--- config.mk ---
export PLATFORM = asap7
export DESIGN_NAME = fetch_pc_unit
export DESIGN_NICKNAME = d
export VERILOG_FILES = /design/src/rtl/fetch_pc_unit.sv
export SDC_FILE = /design/constraint.sdc
export NUM_CORES = 1
export LEC_CHECK = 0
export ABC_AREA = 0
export BUFFER_PORTS_ARGS = -buffer_cell BUFx2_ASAP7_75t_R
export CORE_UTILIZATION = 55
export CORNER = BC
export DETAILED_ROUTE_END_ITERATION = 10
export HOLD_SLACK_MARGIN = 12.0
export PLACE_DENSITY = 0.8
export SLEW_MARGIN = 30
export SYNTH_ARGS = -nofsm -noshare
export SYNTH_HDL_FRONTEND = slang
export SYNTH_SLANG_ARGS = --single-unit
export TNS_END_PERCENT = 5
--- constraint.sdc ---
# times in ps, capacitances in fF
create_clock -name clk -period 500 [get_ports clk]
set_clock_uncertainty 5 [all_clocks]
set_input_delay 50 -clock clk [delete_from_list [all_inputs] [get_ports clk]]
set_output_delay 50 -clock clk [all_outputs]
set_load 10 [all_outputs]
--- src/rtl/fetch_pc_unit.sv ---
// Instruction-fetch stage: PC register feeding an external sumador incrementer,
// synchronous imem read issue, and a 2-entry output FIFO with branch redirect.
module fetch_pc_unit #(
  parameter int unsigned          ADDR_W   = 12,
  parameter int unsigned          INSTR_W  = 32,
  parameter logic [ADDR_W-1:0]    RESET_PC = '0
) (
  input  logic               clk,
  input  logic               rst,
  input  logic               en,
  input  logic               branch_taken,
  input  logic [ADDR_W-1:0]  branch_target,
  output logic [ADDR_W-1:0]  add_a,
  output logic [ADDR_W-1:0]  add_b,
  input  logic [ADDR_W-1:0]  add_c,
  output logic               imem_req,
  output logic [ADDR_W-1:0]  imem_addr,
  input  logic [INSTR_W-1:0] imem_rdata,
  output logic               out_valid,
  input  logic               out_ready,
  output logic [INSTR_W-1:0] out_instr,
  output logic [ADDR_W-1:0]  out_pc
);

  typedef enum logic [1:0] {IDLE, RUN, FLUSH} state_t;

  typedef struct packed {
    logic [ADDR_W-1:0]  pc;
    logic [INSTR_W-1:0] instr;
  } entry_t;

  state_t              state_q, state_d;
  logic [ADDR_W-1:0]   pc_q, pc_d;
  logic [ADDR_W-1:0]   req_pc_q, req_pc_d;
  logic                inflight_q, inflight_d;
  logic                discard_q, discard_d;
  logic [1:0]          count_q, count_d;
  entry_t [1:0]        ent_q, ent_d;

  logic                deq, enq, redirect, credit_ok, wr_idx;
  logic [2:0]          occ;
  logic [1:0]          keep;

  assign add_a     = pc_q;
  assign add_b     = ADDR_W'(1);
  assign imem_addr = pc_q;

  assign out_valid = (count_q != 2'd0);
  assign out_instr = ent_q[0].instr;
  assign out_pc    = ent_q[0].pc;

  assign deq      = out_valid & out_ready;
  assign enq      = inflight_q & ~discard_q;
  assign redirect = (state_q == RUN) & branch_taken;

  // Credit: words held plus the one on its way back, less what leaves now.
  assign occ       = {1'b0, count_q} + {2'b0, inflight_q} - {2'b0, deq};
  assign credit_ok = (occ < 3'd2);
  assign imem_req  = (state_q == RUN) & en & ~branch_taken & credit_ok;

  assign keep   = count_q - {1'b0, deq};
  assign wr_idx = (keep != 2'd0);

  always_comb begin
    state_d    = state_q;
    pc_d       = pc_q;
    inflight_d = imem_req;
    discard_d  = 1'b0;
    req_pc_d   = imem_req ? pc_q : req_pc_q;
    case (state_q)
      IDLE: begin
        if (branch_taken) pc_d = branch_target;
        if (en) state_d = RUN;
      end
      RUN: begin
        if (branch_taken) begin
          pc_d      = branch_target;
          state_d   = FLUSH;
          // Anything returning during the bubble belongs to the old path.
          discard_d = 1'b1;
        end else if (imem_req) begin
          pc_d = add_c;
        end
      end
      FLUSH: begin
        if (branch_taken) pc_d = branch_target;
        state_d = RUN;
      end
      default: state_d = IDLE;
    endcase
  end

  always_comb begin
    ent_d   = ent_q;
    count_d = count_q;
    if (redirect) begin
      count_d = 2'd0;
    end else begin
      if (deq) ent_d[0] = ent_q[1];
      if (enq) ent_d[wr_idx] = '{pc: req_pc_q, instr: imem_rdata};
      count_d = count_q + {1'b0, enq} - {1'b0, deq};
    end
  end

  always_ff @(posedge clk or posedge rst) begin
    if (rst) begin
      state_q    <= IDLE;
      pc_q       <= RESET_PC;
      req_pc_q   <= '0;
      inflight_q <= 1'b0;
      discard_q  <= 1'b0;
      count_q    <= 2'd0;
      ent_q      <= '0;
    end else begin
      state_q    <= state_d;
      pc_q       <= pc_d;
      req_pc_q   <= req_pc_d;
      inflight_q <= inflight_d;
      discard_q  <= discard_d;
      count_q    <= count_d;
      ent_q      <= ent_d;
    end
  end

endmodule

--- asap7_excerpts/config.mk ---
# From asap7/config.mk (excerpt)
# A value set with ?= is a default, which the design's own settings replace.
export DONT_USE_CELLS          = *x1p*_ASAP7* *xp*_ASAP7*
export DONT_USE_CELLS          += SDF* ICG*
export IO_PLACER_H             ?= M4
export IO_PLACER_V             ?= M5
export PLACE_DENSITY ?= 0.60
export MIN_ROUTING_LAYER       ?= M2
export MIN_CLK_ROUTING_LAYER   ?= M4
export MAX_ROUTING_LAYER       ?= M7
--- asap7_excerpts/tech.lef ---
# From asap7/lef/asap7_tech_1x_201209.lef (excerpt)
LAYER M2
  TYPE ROUTING ;
  DIRECTION HORIZONTAL ;
  WIDTH 0.018 ;
  PITCH 0.045 0.036 ;
END M2
LAYER M3
  TYPE ROUTING ;
  DIRECTION VERTICAL ;
  PITCH 0.036 ;
  WIDTH 0.018 ;
END M3
LAYER M4
  TYPE ROUTING ;
  DIRECTION HORIZONTAL ;
  PITCH 0.048 ;
  WIDTH 0.024 ;
END M4
LAYER M5
  TYPE ROUTING ;
  DIRECTION VERTICAL ;
  PITCH 0.048 ;
  WIDTH 0.024 ;
END M5
LAYER M6
  TYPE ROUTING ;
  DIRECTION HORIZONTAL ;
  PITCH 0.064 ;
  WIDTH 0.032 ;
END M6
LAYER M7
  TYPE ROUTING ;
  DIRECTION VERTICAL ;
  PITCH 0.064 ;
  WIDTH 0.032 ;
  TYPE ROUTING ;
  DIRECTION VERTICAL ;
END M7
# From asap7/lef/asap7sc7p5t_28_R_1x_220121a.lef (excerpt)
SITE asap7sc7p5t
  CLASS CORE ;
  SIZE 0.054 BY 0.270 ;
END asap7sc7p5t
--- asap7_excerpts/setRC.tcl ---
# From asap7/setRC.tcl (excerpt)
# kohm/um and fF/um, for estimates until the routed wires are extracted.
set_layer_rc -layer M2 -resistance 4.62311E-02 -capacitance 1.84542E-01
set_layer_rc -layer M3 -resistance 3.63251E-02 -capacitance 1.53955E-01
set_layer_rc -layer M4 -resistance 2.03083E-02 -capacitance 1.89434E-01
set_layer_rc -layer M5 -resistance 1.93005E-02 -capacitance 1.71593E-01
set_layer_rc -layer M6 -resistance 1.18619E-02 -capacitance 1.76146E-01
set_layer_rc -layer M7 -resistance 1.25311E-02 -capacitance 1.47030E-01
set_wire_rc -signal -resistance 3.23151E-02 -capacitance 1.73323E-01
set_wire_rc -clock -resistance 5.13971E-02 -capacitance 1.44549E-01
--- asap7_excerpts/cells.lib ---
/* An excerpt, not the whole library; the values are those that the flow read. It holds, for a
   selection of cell families, the type with the most total area after synthesis of the first run.
   Some cells of the worst setup path after synthesis of the first run are included. Delay tables
   are given for some arcs of that path. Further tables are examples, with their first few index
   points only. All files have the units and conditions of the first. Everything else is left out.
   */
/* asap7/lib/NLDM/asap7sc7p5t_INVBUF_RVT_FF_nldm_220122.lib.gz */
library (asap7sc7p5t_INVBUF_RVT_FF_nldm_211120) {
  delay_model : table_lookup;
  capacitive_load_unit (1,ff);
  leakage_power_unit : "1pW";
  time_unit : "1ps";
  voltage_unit : "1V";
  input_threshold_pct_fall : 50;
  input_threshold_pct_rise : 50;
  nom_temperature : 0;
  nom_voltage : 0.77;
  output_threshold_pct_fall : 50;
  output_threshold_pct_rise : 50;
  slew_lower_threshold_pct_fall : 10;
  slew_lower_threshold_pct_rise : 10;
  slew_upper_threshold_pct_fall : 90;
  slew_upper_threshold_pct_rise : 90;
  operating_conditions (PVT_0P77V_0C) {
    process : 1;
    temperature : 0;
    voltage : 0.77;
  }
  lu_table_template (delay_template_7x7_x1) {
    variable_1 : input_net_transition;
    variable_2 : total_output_net_capacitance;
  }
  cell (BUFx2_ASAP7_75t_R) {
    area : 0.0729;
    leakage_power () {
      value : 86.9786;
    }
    pin (Y) {
      direction : output;
      function : "A";
    }
    pin (A) {
      direction : input;
      capacitance : 0.577042;
    }
  }
  cell (BUFx6f_ASAP7_75t_R) {
    area : 0.1458;
    pin (Y) {
      direction : output;
      function : "A";
      timing () {
        related_pin : "A";
        timing_sense : positive_unate;
        timing_type : combinational;
        cell_fall (delay_template_7x7_x1) {
          index_1 ("5, 10, 20, 40, 80, 160, 320");
          index_2 ("2.88, 5.76, 11.52, 23.04, 46.08, 92.16, 184.32");
          values ( \
            "11.6621, 13.293, 16.0337, 20.8956, 30.1405, 48.369, 84.7359", \
            "13.3651, 14.9841, 17.745, 22.5971, 31.841, 50.0699, 86.4332", \
            "16.4406, 18.0847, 20.795, 25.6444, 34.9128, 53.1437, 89.5148", \
            "20.8547, 22.59, 25.426, 30.38, 39.6808, 57.9089, 94.2168", \
            "27.0463, 28.9333, 31.9833, 37.1106, 46.4456, 64.7215, 101.006", \
            "35.7222, 37.8226, 41.1084, 46.4533, 55.8543, 74.0139, 110.301", \
            "48.2373, 50.5824, 54.2681, 60.1279, 69.7688, 87.9994, 124.265" \
          );
        }
      }
    }
    pin (A) {
      direction : input;
      capacitance : 1.33316;
    }
  }
}
/* asap7/lib/NLDM/asap7sc7p5t_OA_RVT_FF_nldm_211120.lib.gz */
library (asap7sc7p5t_OA_RVT_FF_nldm_211120) {
  power_lut_template (power_template_7x7_x1) {
    variable_1 : input_transition_time;
    variable_2 : total_output_net_capacitance;
  }
  cell (OA222x2_ASAP7_75t_R) {
    area : 0.17496;
    leakage_power () {
      value : 140.729;
    }
    pin (Y) {
      direction : output;
      function : "(A1 * B1 * C1) + (A1 * B1 * C2) + (A1 * B2 * C1) + (A1 * B2 * C2) + (A2 * B1 * C1) + (A2 * B1 * C2) + (A2 * B2 * C1) + (A2 * B2 * C2)";
      internal_power () {
        related_pin : "C2";
        when : "(!A1 * A2 * !B1 * B2 * !C1)";
        rise_power (power_template_7x7_x1) {
          index_1 ("5, 10, 20");
          index_2 ("1.44, 2.88");
          values ( \
            "0.223262, 0.224156", \
            "0.220103, 0.220838", \
            "0.216548, 0.217037" \
          );
        }
      }
    }
    pin (A1) {
      direction : input;
      capacitance : 0.652848;
    }
    pin (A2) {
      direction : input;
      capacitance : 0.609361;
    }
    pin (B1) {
      direction : input;
      capacitance : 0.608128;
    }
    pin (B2) {
      direction : input;
      capacitance : 0.56258;
    }
    pin (C1) {
      direction : input;
      capacitance : 0.611638;
    }
    pin (C2) {
      direction : input;
      capacitance : 0.578249;
    }
  }
}
/* asap7/lib/NLDM/asap7sc7p5t_SEQ_RVT_FF_nldm_220123.lib */
library (asap7sc7p5t_SEQ_RVT_FF_nldm_220123) {
  lu_table_template (delay_template_7x7) {
    variable_1 : input_net_transition;
    variable_2 : total_output_net_capacitance;
  }
  power_lut_template (passive_power_template_7x1) {
    variable_1 : input_transition_time;
  }
  cell (DFFASRHQNx1_ASAP7_75t_R) {
    area : 0.37908;
    leakage_power () {
      value : 190.671;
    }
    pin (QN) {
      direction : output;
      function : "IQN";
      timing () {
        related_pin : "CLK";
        timing_sense : non_unate;
        timing_type : rising_edge;
        cell_fall (delay_template_7x7) {
          index_1 ("5, 10, 20, 40, 80, 160, 320");
          index_2 ("0.72, 1.44, 2.88, 5.76, 11.52, 23.04, 46.08");
          values ( \
            "36.5224, 40.4407, 46.7566, 56.3899, 71.9257, 99.6584, 153.253", \
            "38.0546, 41.9779, 48.2945, 57.9249, 73.4601, 101.169, 154.744", \
            "40.8568, 44.7739, 51.0991, 60.73, 76.2625, 103.966, 157.508", \
            "45.0069, 48.9207, 55.2367, 64.8754, 80.4174, 108.155, 161.747", \
            "50.5199, 54.4289, 60.7485, 70.3828, 85.9414, 113.695, 167.257", \
            "57.7569, 61.6462, 67.9493, 77.5765, 93.1119, 120.851, 174.49", \
            "66.8251, 70.6945, 76.9778, 86.5942, 102.135, 129.85, 183.41" \
          );
        }
      }
    }
    pin (CLK) {
      direction : input;
      capacitance : 0.503152;
      internal_power () {
        when : "(!D * !RESETN * !SETN * !QN)";
        rise_power (passive_power_template_7x1) {
          index_1 ("5, 10");
          values ( \
            "0.3345, 0.32966" \
          );
        }
      }
    }
    pin (D) {
      direction : input;
      capacitance : 0.623429;
    }
    pin (RESETN) {
      direction : input;
      capacitance : 0.802909;
    }
    pin (SETN) {
      direction : input;
      capacitance : 1.16446;
    }
    ff (IQN,IQNN) {
      clear : "!SETN";
      clocked_on : "CLK";
      next_state : "!D";
      preset : "!RESETN";
    }
  }
}
# Word level (Yosys, flattened, before mapping)
# Index checks and enable logic that the tools add are counted.
# op_classes
n_mux,16
n_reduce_logical,9
add_sub_neg,5
eq_ne,6
bitwise_logic,9
n_lt_le_gt_ge,3
# ops
op,n
two-way mux 44 bit,4
bitwise mux 88 bit,1
demux 44 bit (select 1 bit),1
two-way mux 12 bit,3
one-hot mux 12 bit (2 select lines),1
AND 1 bit,6
two-way mux 2 bit,3
one-hot mux 2 bit (3 select lines),1
nonzero test 2 bit,3
"!= test 2 bit, second input constant",2
AND reduction 2 bit,2
subtractor 2 x 1 -> 2 bit,2
adder 2 x 1 -> 3 bit,1
"< comparator 3 x 2 -> 1 bit, second input constant",1
"!= test 3 bit, second input constant",1
inverter 1 bit,3
AND reduction 3 bit,1
subtractor 3 x 1 -> 3 bit,1
adder 2 x 1 -> 2 bit,1
"== test 2 x 1 -> 1 bit, second input constant",1
"== test 2 bit, second input constant",1
zero test 2 bit,1
"< comparator 1 x 2 -> 1 bit, second input constant",1
two-way mux 1 bit,2
other kinds (4),4
# totals
output_inout_bits,82
input_bits,61
word_cells,58
reg_bits,118

# Longest topological paths before layout
# Gate-level depths: netlist of the first run.
# depth
depth_word,10
mapped_depth,8
ltp_nobuf,5

# Worst setup path after synthesis of the first run
# No wires, ideal clock.
# synth_timing
kind,flip-flop to output port
from,reg count_q[0]
to,out imem_req
setup_slack_ps,277.6
path_buffers,2
arrival_time_ps,167.4
stages_incl_launch_ff,7
required_time_ps,445.0
cell_sequence,DFFASRHQNx1 BUFx6f OR2x2 OA22x2 BUFx4f NAND3x1 INVx1
# synth_between
elab_chain_cells,5
elab_cells_between_ends,6
classes_between,add/sub: 2; order compare: 1; bitwise: 2; reduce/logical: 1
# synth_rtl
item,line,text
"start, declared",37,"logic [1:0] count_q, count_d;"
"start signal, assigned",120,count_q <= count_d;
branches (longest 2 deep; another with adder 2 x 1 -> 3 bit),n/a,
subtractor 3 x 1 -> 3 bit (*),57,"assign occ = {1'b0, count_q} + {2'b0, inflight_q} - {2'b0, deq};"
< comparator 3 x 2 -> 1 bit (*),58,assign credit_ok = (occ < 3'd2);
AND 1 bit (*),59,assign imem_req = (state_q == RUN) & en & ~branch_taken & credit_ok;
"end, declared",16,"output logic imem_req,"
# Every way passes the cells marked *.

# Worst setup path after layout of the first run
# layout_timing
from,reg state_q[1]
to,reg ent_q[75] in the netlist's numbering
# layout_between
elab_chain_cells,4
# layout_rtl
item,line,text
"start, declared",32,"state_t state_q, state_d;"
"start signal, assigned",115,state_q <= state_d;
== test 2 x 1 -> 1 bit,54,assign redirect = (state_q == RUN) & branch_taken;
AND 1 bit,54,
inverter 1 bit (no line),n/a,
AND reduction 2 bit (no line),n/a,
"end signal, assigned",121,ent_q <= ent_d;
"end, declared",38,"entry_t [1:0] ent_q, ent_d;"
# Every way passes these cells.
# A chain may end at the register's enable or synchronous reset.

# Cells and area after synthesis of the first run, for the excerpt's cell types
# synth_cells_by_type
cell,n,total_area_um2
DFFASRHQNx1,118,44.731
OA222x2,44,7.698
BUFx2,95,6.926
BUFx6f,9,1.312
other types (23),397,34.657
all cells,663,95.324

# Slew, load and delay along the worst setup path after synthesis of the first run
# No wires, ideal clock.
# synth_path_start
kind,flip-flop to output port
launch_clk_at_ps,0.0
# synth_path_arcs
cell,arc,edges,input_slew_ps,load_fF,cell_delay_ps
DFFASRHQNx1,CLK -> QN,rise -> fall,0.0,1.33,38.3
BUFx6f,A -> Y,fall -> fall,18.3,5.75,17.6
OR2x2,A -> Y,fall -> fall,8.6,1.90,18.2
OA22x2,A2 -> Y,fall -> fall,9.1,1.09,18.1
BUFx4f,A -> Y,fall -> fall,7.9,7.84,17.4
NAND3x1,B -> Y,fall -> rise,13.0,3.95,20.8
INVx1,A -> Y,rise -> fall,34.4,10.62,37.0
# synth_capture
arrival_time_ps,167.4
required_time_ps,445.0
setup_slack_ps,277.6

==> results.cfg, run 1 <==
[status]
status = finished clean

[clock_tree]
clkTransAtPathRegs_ps = 10
cts_buffer_depth = 2
clkLatencyLatePin_ps = 61
htreeDepth = 4
cts.sinks = 118
cts_resized = 0
numCtsBuffers = 17
cts-root-buf = BUFx4
cts_tree = done

[global_routing]
grt-busiest-layer = M2
use_m3_pct = 20.97
grt_max_degree = 79
use_m2_pct = 21.14
m4_usage_pct = 4.088
gr-total-overflow = 0
grt_pass1_wl_um = 3007
track_usage_pct = 10.08
grt_pass1_vias = 6238

[cells_and_area]
stdcell_area_um2 = 110.9
diodes = 0
drive_gt1_share_pct = 40.53
synthToLayoutAreaGrowth_pct = 16.33
nNetsFinal = 913

[worst_setup_path]
rr_startpoint = state_q[1]
critPathRequiredTime_ps = 550
path_class = reg2reg
critical-path-max-stage-delay_ps = 84
cp_cell_sequence = INVx2 -> OR3x2 -> INVx3 -> NOR2x2 -> OA21x2
path_max_fanout = 78
critPathSlowestCell = NOR2x2
cp-startpoint = state_q[1]
arrival_ps = 432
critPathTopFamily = simple AND/OR/NAND/NOR gates
path_buf_inv = 2
worst_setup_path_start_kind = flop
cp-end-kind = flop

[placement]
placed_cell_area_um2 = 104.0
gp_congestion = 0.5814
dp_hpwl_um = 1261
port_buffers = 130

[drt]
wl_um = 1854
drt_iter0_markers = 217
firstDrtPassIters = 4
vias = 6660
vias_per_cell = 6.959
wl_per_cell_um = 1.937
drc = 0
ant_nets = 0

[min_path]
hold_path_class = in2reg
hp-start = imem_rdata[2]

[sta]
fin_crit_ps = 382.1
tightest_slew_ps = 169.6
maxSlewHeadroom_pct = 47.00
hold_violations = 0
setup_viol = 0
fmax_mhz = 2617
drv_slew = 0
post-route-period-util_pct = 76.42
finalSetupTns_ps = 0
grt_setup_unrepaired = no

[floorplan]
initial_core_util_pct = 56.05
design.die.area_um2 = 229.9
rows = 48
core_um2 = 170.1
dieHeight_um = 15.16
fp.dieW_um = 15.16
io_pins = 143

[power]
seqPwrFrac_pct = 31.4
clockPowerShare_pct = 19.4
power_density_nw_per_um2 = 18700
peakVddDrop_v = 0.003855
power.leakage_uw = 0.05435
switching_share_pct = 43.42
power.switching_uw = 900.6
comb_power_share_pct = 49.2
p_int_uw = 1174

[synth]
avgSynthCellArea_um2 = 0.1438
syn_area_um2 = 95.32
synthCells = 663
yosys_register_bits = 118
yosysSeqAreaShare_pct = 46.93
yosys_warnings = 1
netlist-cell-type-count = 27

[flow_run]
cap_viol_max_count = 0
-- layout make-up --
class                      instances  area [um2]
clock buffer                      26       4.797
tie                              130       5.686
sequential                       118       44.73
fill                             830       59.17
inverter                         100       4.432
multi-input combinational        324       36.44
tap                               96       2.799
timing repair buffer             161       11.85
clock inverter                     2      0.1604
-- kinds of logic (layout without fill, tap and decap cells) --
kind of cell | after synthesis | in the layout | synth area share (%)
compound gates | 159 | 159 | 22.25
xor+xnor | 1 | 1 | 0.1682
buf+inv | 219 | 289 | 14.78
flops | 118 | 118 | 46.93
other cells | 2 | 130 | 0.09177
simple gates | 164 | 164 | 15.78
-- registers in the layout (all words and copies together), names as in the netlist --
name / flops
ent_q: 44
inflight_q: 1
out_pc: 12
state_q: 2
discard_q: 1
count_q: 2
req_pc_q: 12
out_instr: 32
add_a: 12
-- stage by stage --
stage	power [uW]	setup WS, ps	instances	utilization [%]	hold slack, ps
4_1_cts	2074	127.5	947	64.78	12.02
6_report	2074	117.9	957	65.21	13.79
3_5_place_dp	1671	132.5	902	61.14	40.75
3_3_place_gp	1657	136.4	902	61.14	40.16
5_1_grt	2130	113.4	957	65.21	12.02
2_1_floorplan	1608	226.4	791	-	38.68
-- path summary, 6_finish.rpt --
kind	slack, ps	endpoint	cells past startpoint
worst min-delay path	14	ent_q[46]	3
max in group asynchronous	353	ent_q[70]	3
worst max register to register	118	ent_q[75]	5
worst max-delay path	118	ent_q[75]	5
worst min register to register	38	ent_q[86]	1
min in group asynchronous	19	out_instr[4]	2
-- power groups by stage --
stage                     Combinational, uW  Clock, uW  Sequential [uW]
after CTS                              1020        404              652
final                                  1020        402              652
after detailed placement               1010          0              659
after floorplan                         963          0              645
after global routing                   1050        416              660
after global placement                 1000          0              655
-- worst min-delay path: stages --
cell,delay (ps)
BUFx2,11
OR3x1,18
OA21x2,12
-- cells in the mapped netlist --
cell type,instances,area (um2)
XNOR2x2,1,0.1604
OA22x2,1,0.1458
NAND3x1,2,0.3208
TIELOx1,1,0.04374
NOR2x2,1,0.1458
OR3x1,35,3.062
DFFASRHQNx1,118,44.73
BUFx4f,4,0.4666
BUFx3,11,0.9623
OA21x2,59,6.022
NAND2x2,1,0.1458
OR2x2,34,2.974
TIEHIx1,1,0.04374
OAI21x1,2,0.2333
AND2x2,3,0.2624
AO21x1,16,1.400
BUFx6f,9,1.312
INVx2,1,0.05832
NAND2x1,59,5.161
INVx3,1,0.07290
OA222x2,44,7.698
AOI21x1,25,2.916
INVx1,98,4.287
AND4x1,28,2.858
OR5x1,1,0.1166
AO211x2,12,2.799
BUFx2,95,6.926
-- per-layer routing --
layer  wire length [um]  vias up
M1                    -     2423
M2                  597     3596
M3                  935      564
M4                  256       75
M5                   65        2
M6                    0        0
M7                    0        -
-- timing repair --
item / CTS / global route
setup buffers: 0 / 0
endpoints found under the hold margin: 17 / 10
hold buffers: 17 / 10
-- placed cells by master, fill, tap and decap left out --
cell type,instances
BUFx3,3
OAI21x1,2
AND4x1,28
TIELOx1,11
INVx3,2
BUFx2,159
TIEHIx1,119
BUFx10,16
DFFASRHQNx1,118
AO21x1,16
NAND2x2,1
AOI21x1,25
AND2x2,3
OR3x2,1
OA21x2,59
OR5x1,1
INVx1,97
XNOR2x2,1
BUFx8,6
BUFx4,1
OR2x2,34
INVx2,2
OA22x2,1
BUFx12,1
OA222x2,44
NAND2x1,59
BUFx6f,1
NOR2x2,1
OR3x1,34
AO211x2,12
INVx4,1
NAND3x1,2
Power figures use the tool's default switching activity.
==> inputs of run 2 (changes only) <==
--- a/config.mk
+++ b/config.mk
@@ -7,11 +7,11 @@
 export LEC_CHECK = 0
 export ABC_AREA = 0
 export BUFFER_PORTS_ARGS = -buffer_cell BUFx2_ASAP7_75t_R
-export CORE_UTILIZATION = 55
+export CORE_UTILIZATION = 51
 export CORNER = BC
 export DETAILED_ROUTE_END_ITERATION = 10
 export HOLD_SLACK_MARGIN = 12.0
-export PLACE_DENSITY = 0.8
+export PLACE_DENSITY = 0.78
 export SLEW_MARGIN = 30
 export SYNTH_ARGS = -nofsm -noshare
 export SYNTH_HDL_FRONTEND = slang
==> constraint.sdc (replaced) <==
# times in ps, capacitances in fF
create_clock -name clk -period 315 [get_ports clk]
set_clock_uncertainty 5 [all_clocks]
set_input_delay 31.5 -clock clk [delete_from_list [all_inputs] [get_ports clk]]
set_output_delay 31.5 -clock clk [all_outputs]
set_load 10 [all_outputs]
==> results.cfg, run 2 (synthesis results as in run 1) <==
[cells_and_area]
diodes = 0
drive_gt1_share_pct = 46.38
largest_register_ffs = 44
final_common_cell = BUFx2
top_register = ent_q
final_cell_mix = BUFx2, TIEHIx1, DFFASRHQNx1
synthToLayoutAreaGrowth_pct = 23.74
nNetsFinal = 1003
stdcell_area_um2 = 118.0
final_util_pct = 64.21

[drt]
vias = 7078
dr_wl_m4_um = 258
wl_per_cell_um = 1.822
firstDrtPassIters = 4
wl_um = 1919
drt-m2-wl_um = 652
drt_iter0_markers = 180
m3_length_um = 949
drc = 0
ant_nets = 0
vias_per_cell = 6.722

[min_path]
hold_depth = 4
hold_path_end = out_instr[24]
hold_path_class = in2reg
hp-start = imem_rdata[24]

[status]
status = finished clean

[sta]
drv_slew = 0
hold_violations = 0
tightest_slew_ps = 156.5
fmax_mhz = 3335
finalSetupTns_ps = 0
fin_crit_ps = 299.8
setup_viol = 0
post-route-period-util_pct = 95.18
grt_setup_unrepaired = no
maxSlewHeadroom_pct = 51.10

[worst_setup_path]
arrival_ps = 263
critPathSlowestCell = DFFASRHQNx1
critical-path-max-stage-delay_ps = 53
rr_endpoint = out_instr[22]
cp_cell_sequence = INVx1 -> AND4x2 -> NAND3x1 -> INVx1 -> BUFx2
critPathRequiredTime_ps = 279
path_max_fanout = 14
rr_worst_depth = 4
path_class = reg2out
worst_setup_path_start_kind = flop
cpMostUsedCell = INVx1
reg2reg_slack_ps = 71
rr_startpoint = count_q[0]
cp-end-kind = output port

[clock_tree]
cts.sinks = 118
clkTransAtPathRegs_ps = 10
cts_buffer_depth = 2
cts-root-buf = BUFx4
post-cts-setup-buffers = 0
numCtsBuffers = 17
cts_tree = done
htreeDepth = 4
clkLatencyLatePin_ps = 62

[global_routing]
grt_pass1_wl_um = 3096
grt_max_degree = 49
gr-total-overflow = 0
grt_pass1_vias = 6503
track_usage_pct = 9.644

[placement]
dp_hpwl_um = 1231
port_buffers = 130
gp_congestion = 0.5484
placed_cell_area_um2 = 104.8

[floorplan]
initial_core_util_pct = 51.89
io_pins = 143
rows = 50
core_um2 = 183.7
dieHeight_um = 15.67
design.die.area_um2 = 245.6
fp.dieW_um = 15.67

[power]
power_density_nw_per_um2 = 28410
p_total_uw = 3351
peakVddDrop_v = 0.006917
power.leakage_uw = 0.05886

[flow_run]
cap_viol_max_count = 0
run 2: metal layers:
layer / track usage [%] / part of all wire (%) / up-vias
M4: 3.832 / 13 / 74
M3: 19.88 / 49 / 563
M7: 0 / 0 / -
M6: 0 / 0 / 0
M5: 2.712 / 3.1 / 0
M1: - / - / 2605
M2: 20.76 / 34 / 3836
run 2: stage by stage:
step | hold slack, ps | std cells | worst slack [ps]
floorplan | 38.17 | 791 | 59.90
global placement | 40.69 | 913 | 77.24
detailed placement | 40.56 | 913 | 74.67
CTS | 12.19 | 1050 | 9.440
global route | 12.04 | 1053 | 5.051
finish | 13.41 | 1053 | 15.19
run 2: area by class of cell:
class / count / area [um2]
clock buffer: 29 / 5.088
multi-input combinational: 324 / 36.45
tie: 130 / 5.686
tap: 100 / 2.916
fill: 854 / 65.76
inverter: 100 / 4.432
sequential: 118 / 44.73
clock inverter: 1 / 0.07290
timing repair buffer: 251 / 18.57
run 2: where the power goes:
group | switching, uW | internal (uW)
registers | 147 | 876
clock network | 219 | 439
logic | 1070 | 604
run 2: worst max-delay path, delay by kind of cell, from the launching register on:
family,cells,cell delay [ps]
simple gates,2,64
buf+inv,3,81
flops,1,53
run 2: worst max-delay path by stage:
stage / slack, ps / to / from
finish: 15 / imem_req / state_q[0]
global route: 5 / imem_req / count_q[1]
CTS: 9 / imem_req / state_q[0]
detailed placement: 75 / imem_req / state_q[0]
global placement: 77 / imem_req / state_q[0]
floorplan: 60 / add_a[0] / rst
run 2: what timing repair did:
action / 4_1_cts / 5_1_grt
resized for setup: 0 / 1
hold buffers: 107 / 3
endpoints found under the hold margin: 130 / 3
setup endpoints to repair: 0 / 1
==> inputs of run 3 (changes only) <==
--- a/config.mk
+++ b/config.mk
@@ -5,7 +5,7 @@
 export SDC_FILE = /design/constraint.sdc
 export NUM_CORES = 1
 export LEC_CHECK = 0
-export ABC_AREA = 0
+export ABC_AREA = 1
 export BUFFER_PORTS_ARGS = -buffer_cell BUFx2_ASAP7_75t_R
 export CORE_UTILIZATION = 51
 export CORNER = BC
==> results.cfg, run 3 <==
[status]
status = finished clean

[worst_setup_path]
cp-end-kind = flop
critPathSlowestCell = DFFASRHQNx1
path_class = reg2reg
critical-path-max-stage-delay_ps = 65
rr_worst_depth = 7
path_max_fanout = 19
worst_setup_path_start_kind = flop
critPathTopFamily = buffers and inverters
cp.depth = 7
path_buf_inv = 3
cp_cell_sequence = OAI21x1 -> NOR2x2 -> INVx2 -> BUFx6f -> OAI21x1 -> BUFx2 -> OAI21x1
arrival_ps = 310
critPathRequiredTime_ps = 355
cpMostUsedCell = OAI21x1

[synth]
yosysSeqAreaShare_pct = 45.72
async_reset_ff_share_pct = 100.0
syn_area_um2 = 97.83
avgSynthCellArea_um2 = 0.1306
synthTopCellsByCount = INVx1, DFFASRHQNx1, OAI21x1
synth_top_cells_by_area = DFFASRHQNx1, OAI21x1, AO21x1
netlist-cell-type-count = 27
synth.most_common_cell = INVx1
synthCells = 749
synth_area_leader_cell = DFFASRHQNx1
synth_top_area_share_pct = 45.72
yosys_warnings = 1
yosys_register_bits = 118
synthFlopType = DFFASRHQNx1

[power]
power_density_nw_per_um2 = 25990
p_total_uw = 3324
power.leakage_uw = 0.06446
peakVddDrop_v = 0.007001

[cells_and_area]
diodes = 0
largest_register_ffs = 44
final_common_cell = BUFx2
final_cell_mix = BUFx2, INVx1, TIEHIx1
stdcell_area_um2 = 127.9
synthToLayoutAreaGrowth_pct = 30.71
drive_gt1_share_pct = 33.36
top_register = ent_q
nNetsFinal = 1183

[floorplan]
initial_core_util_pct = 51.39
core_um2 = 190.4
dieHeight_um = 15.85
io_pins = 143
design.die.area_um2 = 251.2
fp.dieW_um = 15.85
rows = 51

[drt]
wl_per_cell_um = 1.530
m3_length_um = 948
drt_iter0_markers = 176
ant_nets = 0
vias = 7149
firstDrtPassIters = 4
dr_wl_m4_um = 218
vias_per_cell = 5.789
drc = 0
wl_um = 1889
drt-m2-wl_um = 652

[global_routing]
track_usage_pct = 9.794
grt_max_degree = 89
grt_pass1_vias = 7094
gr-total-overflow = 0
grt_pass1_wl_um = 3201

[sta]
fin_ws_ps = 45.86
hold_violations = 0
drv_slew = 0
fin_crit_ps = 269.1
whs_ps = 15.35
fmax_mhz = 3716
post-route-period-util_pct = 85.44
finalSetupTns_ps = 0
tightest_slew_ps = 135.1
maxSlewHeadroom_pct = 57.78
setup_viol = 0
grt_setup_unrepaired = no

[placement]
dp_hpwl_um = 1214
place_ws_ps = 56.61
placed_cell_area_um2 = 109.5
gp_congestion = 0.5474
port_buffers = 130

[clock_tree]
clkTransAtPathRegs_ps = 10
cts_tree = done
post-cts-setup-buffers = 0
cts.sinks = 118
htreeDepth = 4
numCtsBuffers = 17
clkLatencyLatePin_ps = 62
cts-root-buf = BUFx4
cts_buffer_depth = 2

[flow_run]
cap_viol_max_count = 0

[min_path]
hold_path_class = in2reg
hold_depth = 4
==> run 3: changes by cell type after synthesis, moves of 28 or more <==
cell     delta
AO21x1     +87
OA21x2     -58
OR2x2      -33
OR3x1      -35
OAI21x1   +115
NOR2x1     +58
INVx1      +37
AND4x1     -28
OA222x2    -44
==> run 3: final timing paths <==
check	start	endpoint	slack, ps
setup / recovery	count_q[0]	out_instr[13]	46
hold reg to reg	out_pc[3]	out_pc[3]	45
min in group asynchronous	rst	out_instr[9]	21
hold / removal	branch_taken	state_q[1]	15
setup reg to reg	count_q[0]	out_instr[13]	46
max in group asynchronous	rst	ent_q[79]	197
==> run 3: what timing repair did <==
item                                   CTS  global route
hold buffers                           186             0
endpoints found under the hold margin  127             0
gates resized for setup                  0             0
==> run 3: area by class of cell <==
class / count / area, um2
Clock buffer: 23 / 4.228
Tap cell: 102 / 2.974
Fill cell: 902 / 62.48
Tie cell: 130 / 5.686
Sequential cell: 118 / 44.73
Clock inverter: 7 / 0.5540
Inverter: 137 / 6.051
Multi-Input combinational cell: 382 / 38.52
Timing Repair Buffer: 336 / 25.14
==> run 3: cells by family after synthesis <==
kind of cell | count (synthesis) | share of synthesized area [%]
buffers and inverters | 247 | 14.81
AOI/OAI and AO/OA | 225 | 23.80
and+or+nand+nor | 156 | 15.41
DFF | 118 | 45.72
other | 2 | 0.08942
xor gates and xnor gates | 1 | 0.1639
==> run 3: metrics by stage <==
stage | instances | utilization [%]
2_1_floorplan | 877 | -
3_3_place_gp | 1019 | 57.54
3_5_place_dp | 1019 | 57.54
4_1_cts | 1235 | 67.18
5_1_grt | 1235 | 67.18
6_report | 1235 | 67.18
==> run 3: per-layer routing <==
layer  GRT usage, %  share of wire (%)  vias up
M5            3.057                3.7        0
M6                0                  0        0
M1                -                  -     2869
M7                0                  0        -
M4            3.896                 12       74
M2            20.77                 35     3799
M3            20.29                 50      407
==> run 3: where the power goes <==
group          total, uW  internal (uW)  switching (uW)
Sequential           957            834             123
Clock                615            380             235
Combinational       1750            576            1180
==> run 3: worst min-delay path, delay by kind of cell <==
family	cells	cell delay [ps]
and+or+nand+nor	1	17
buffers and inverters	3	43
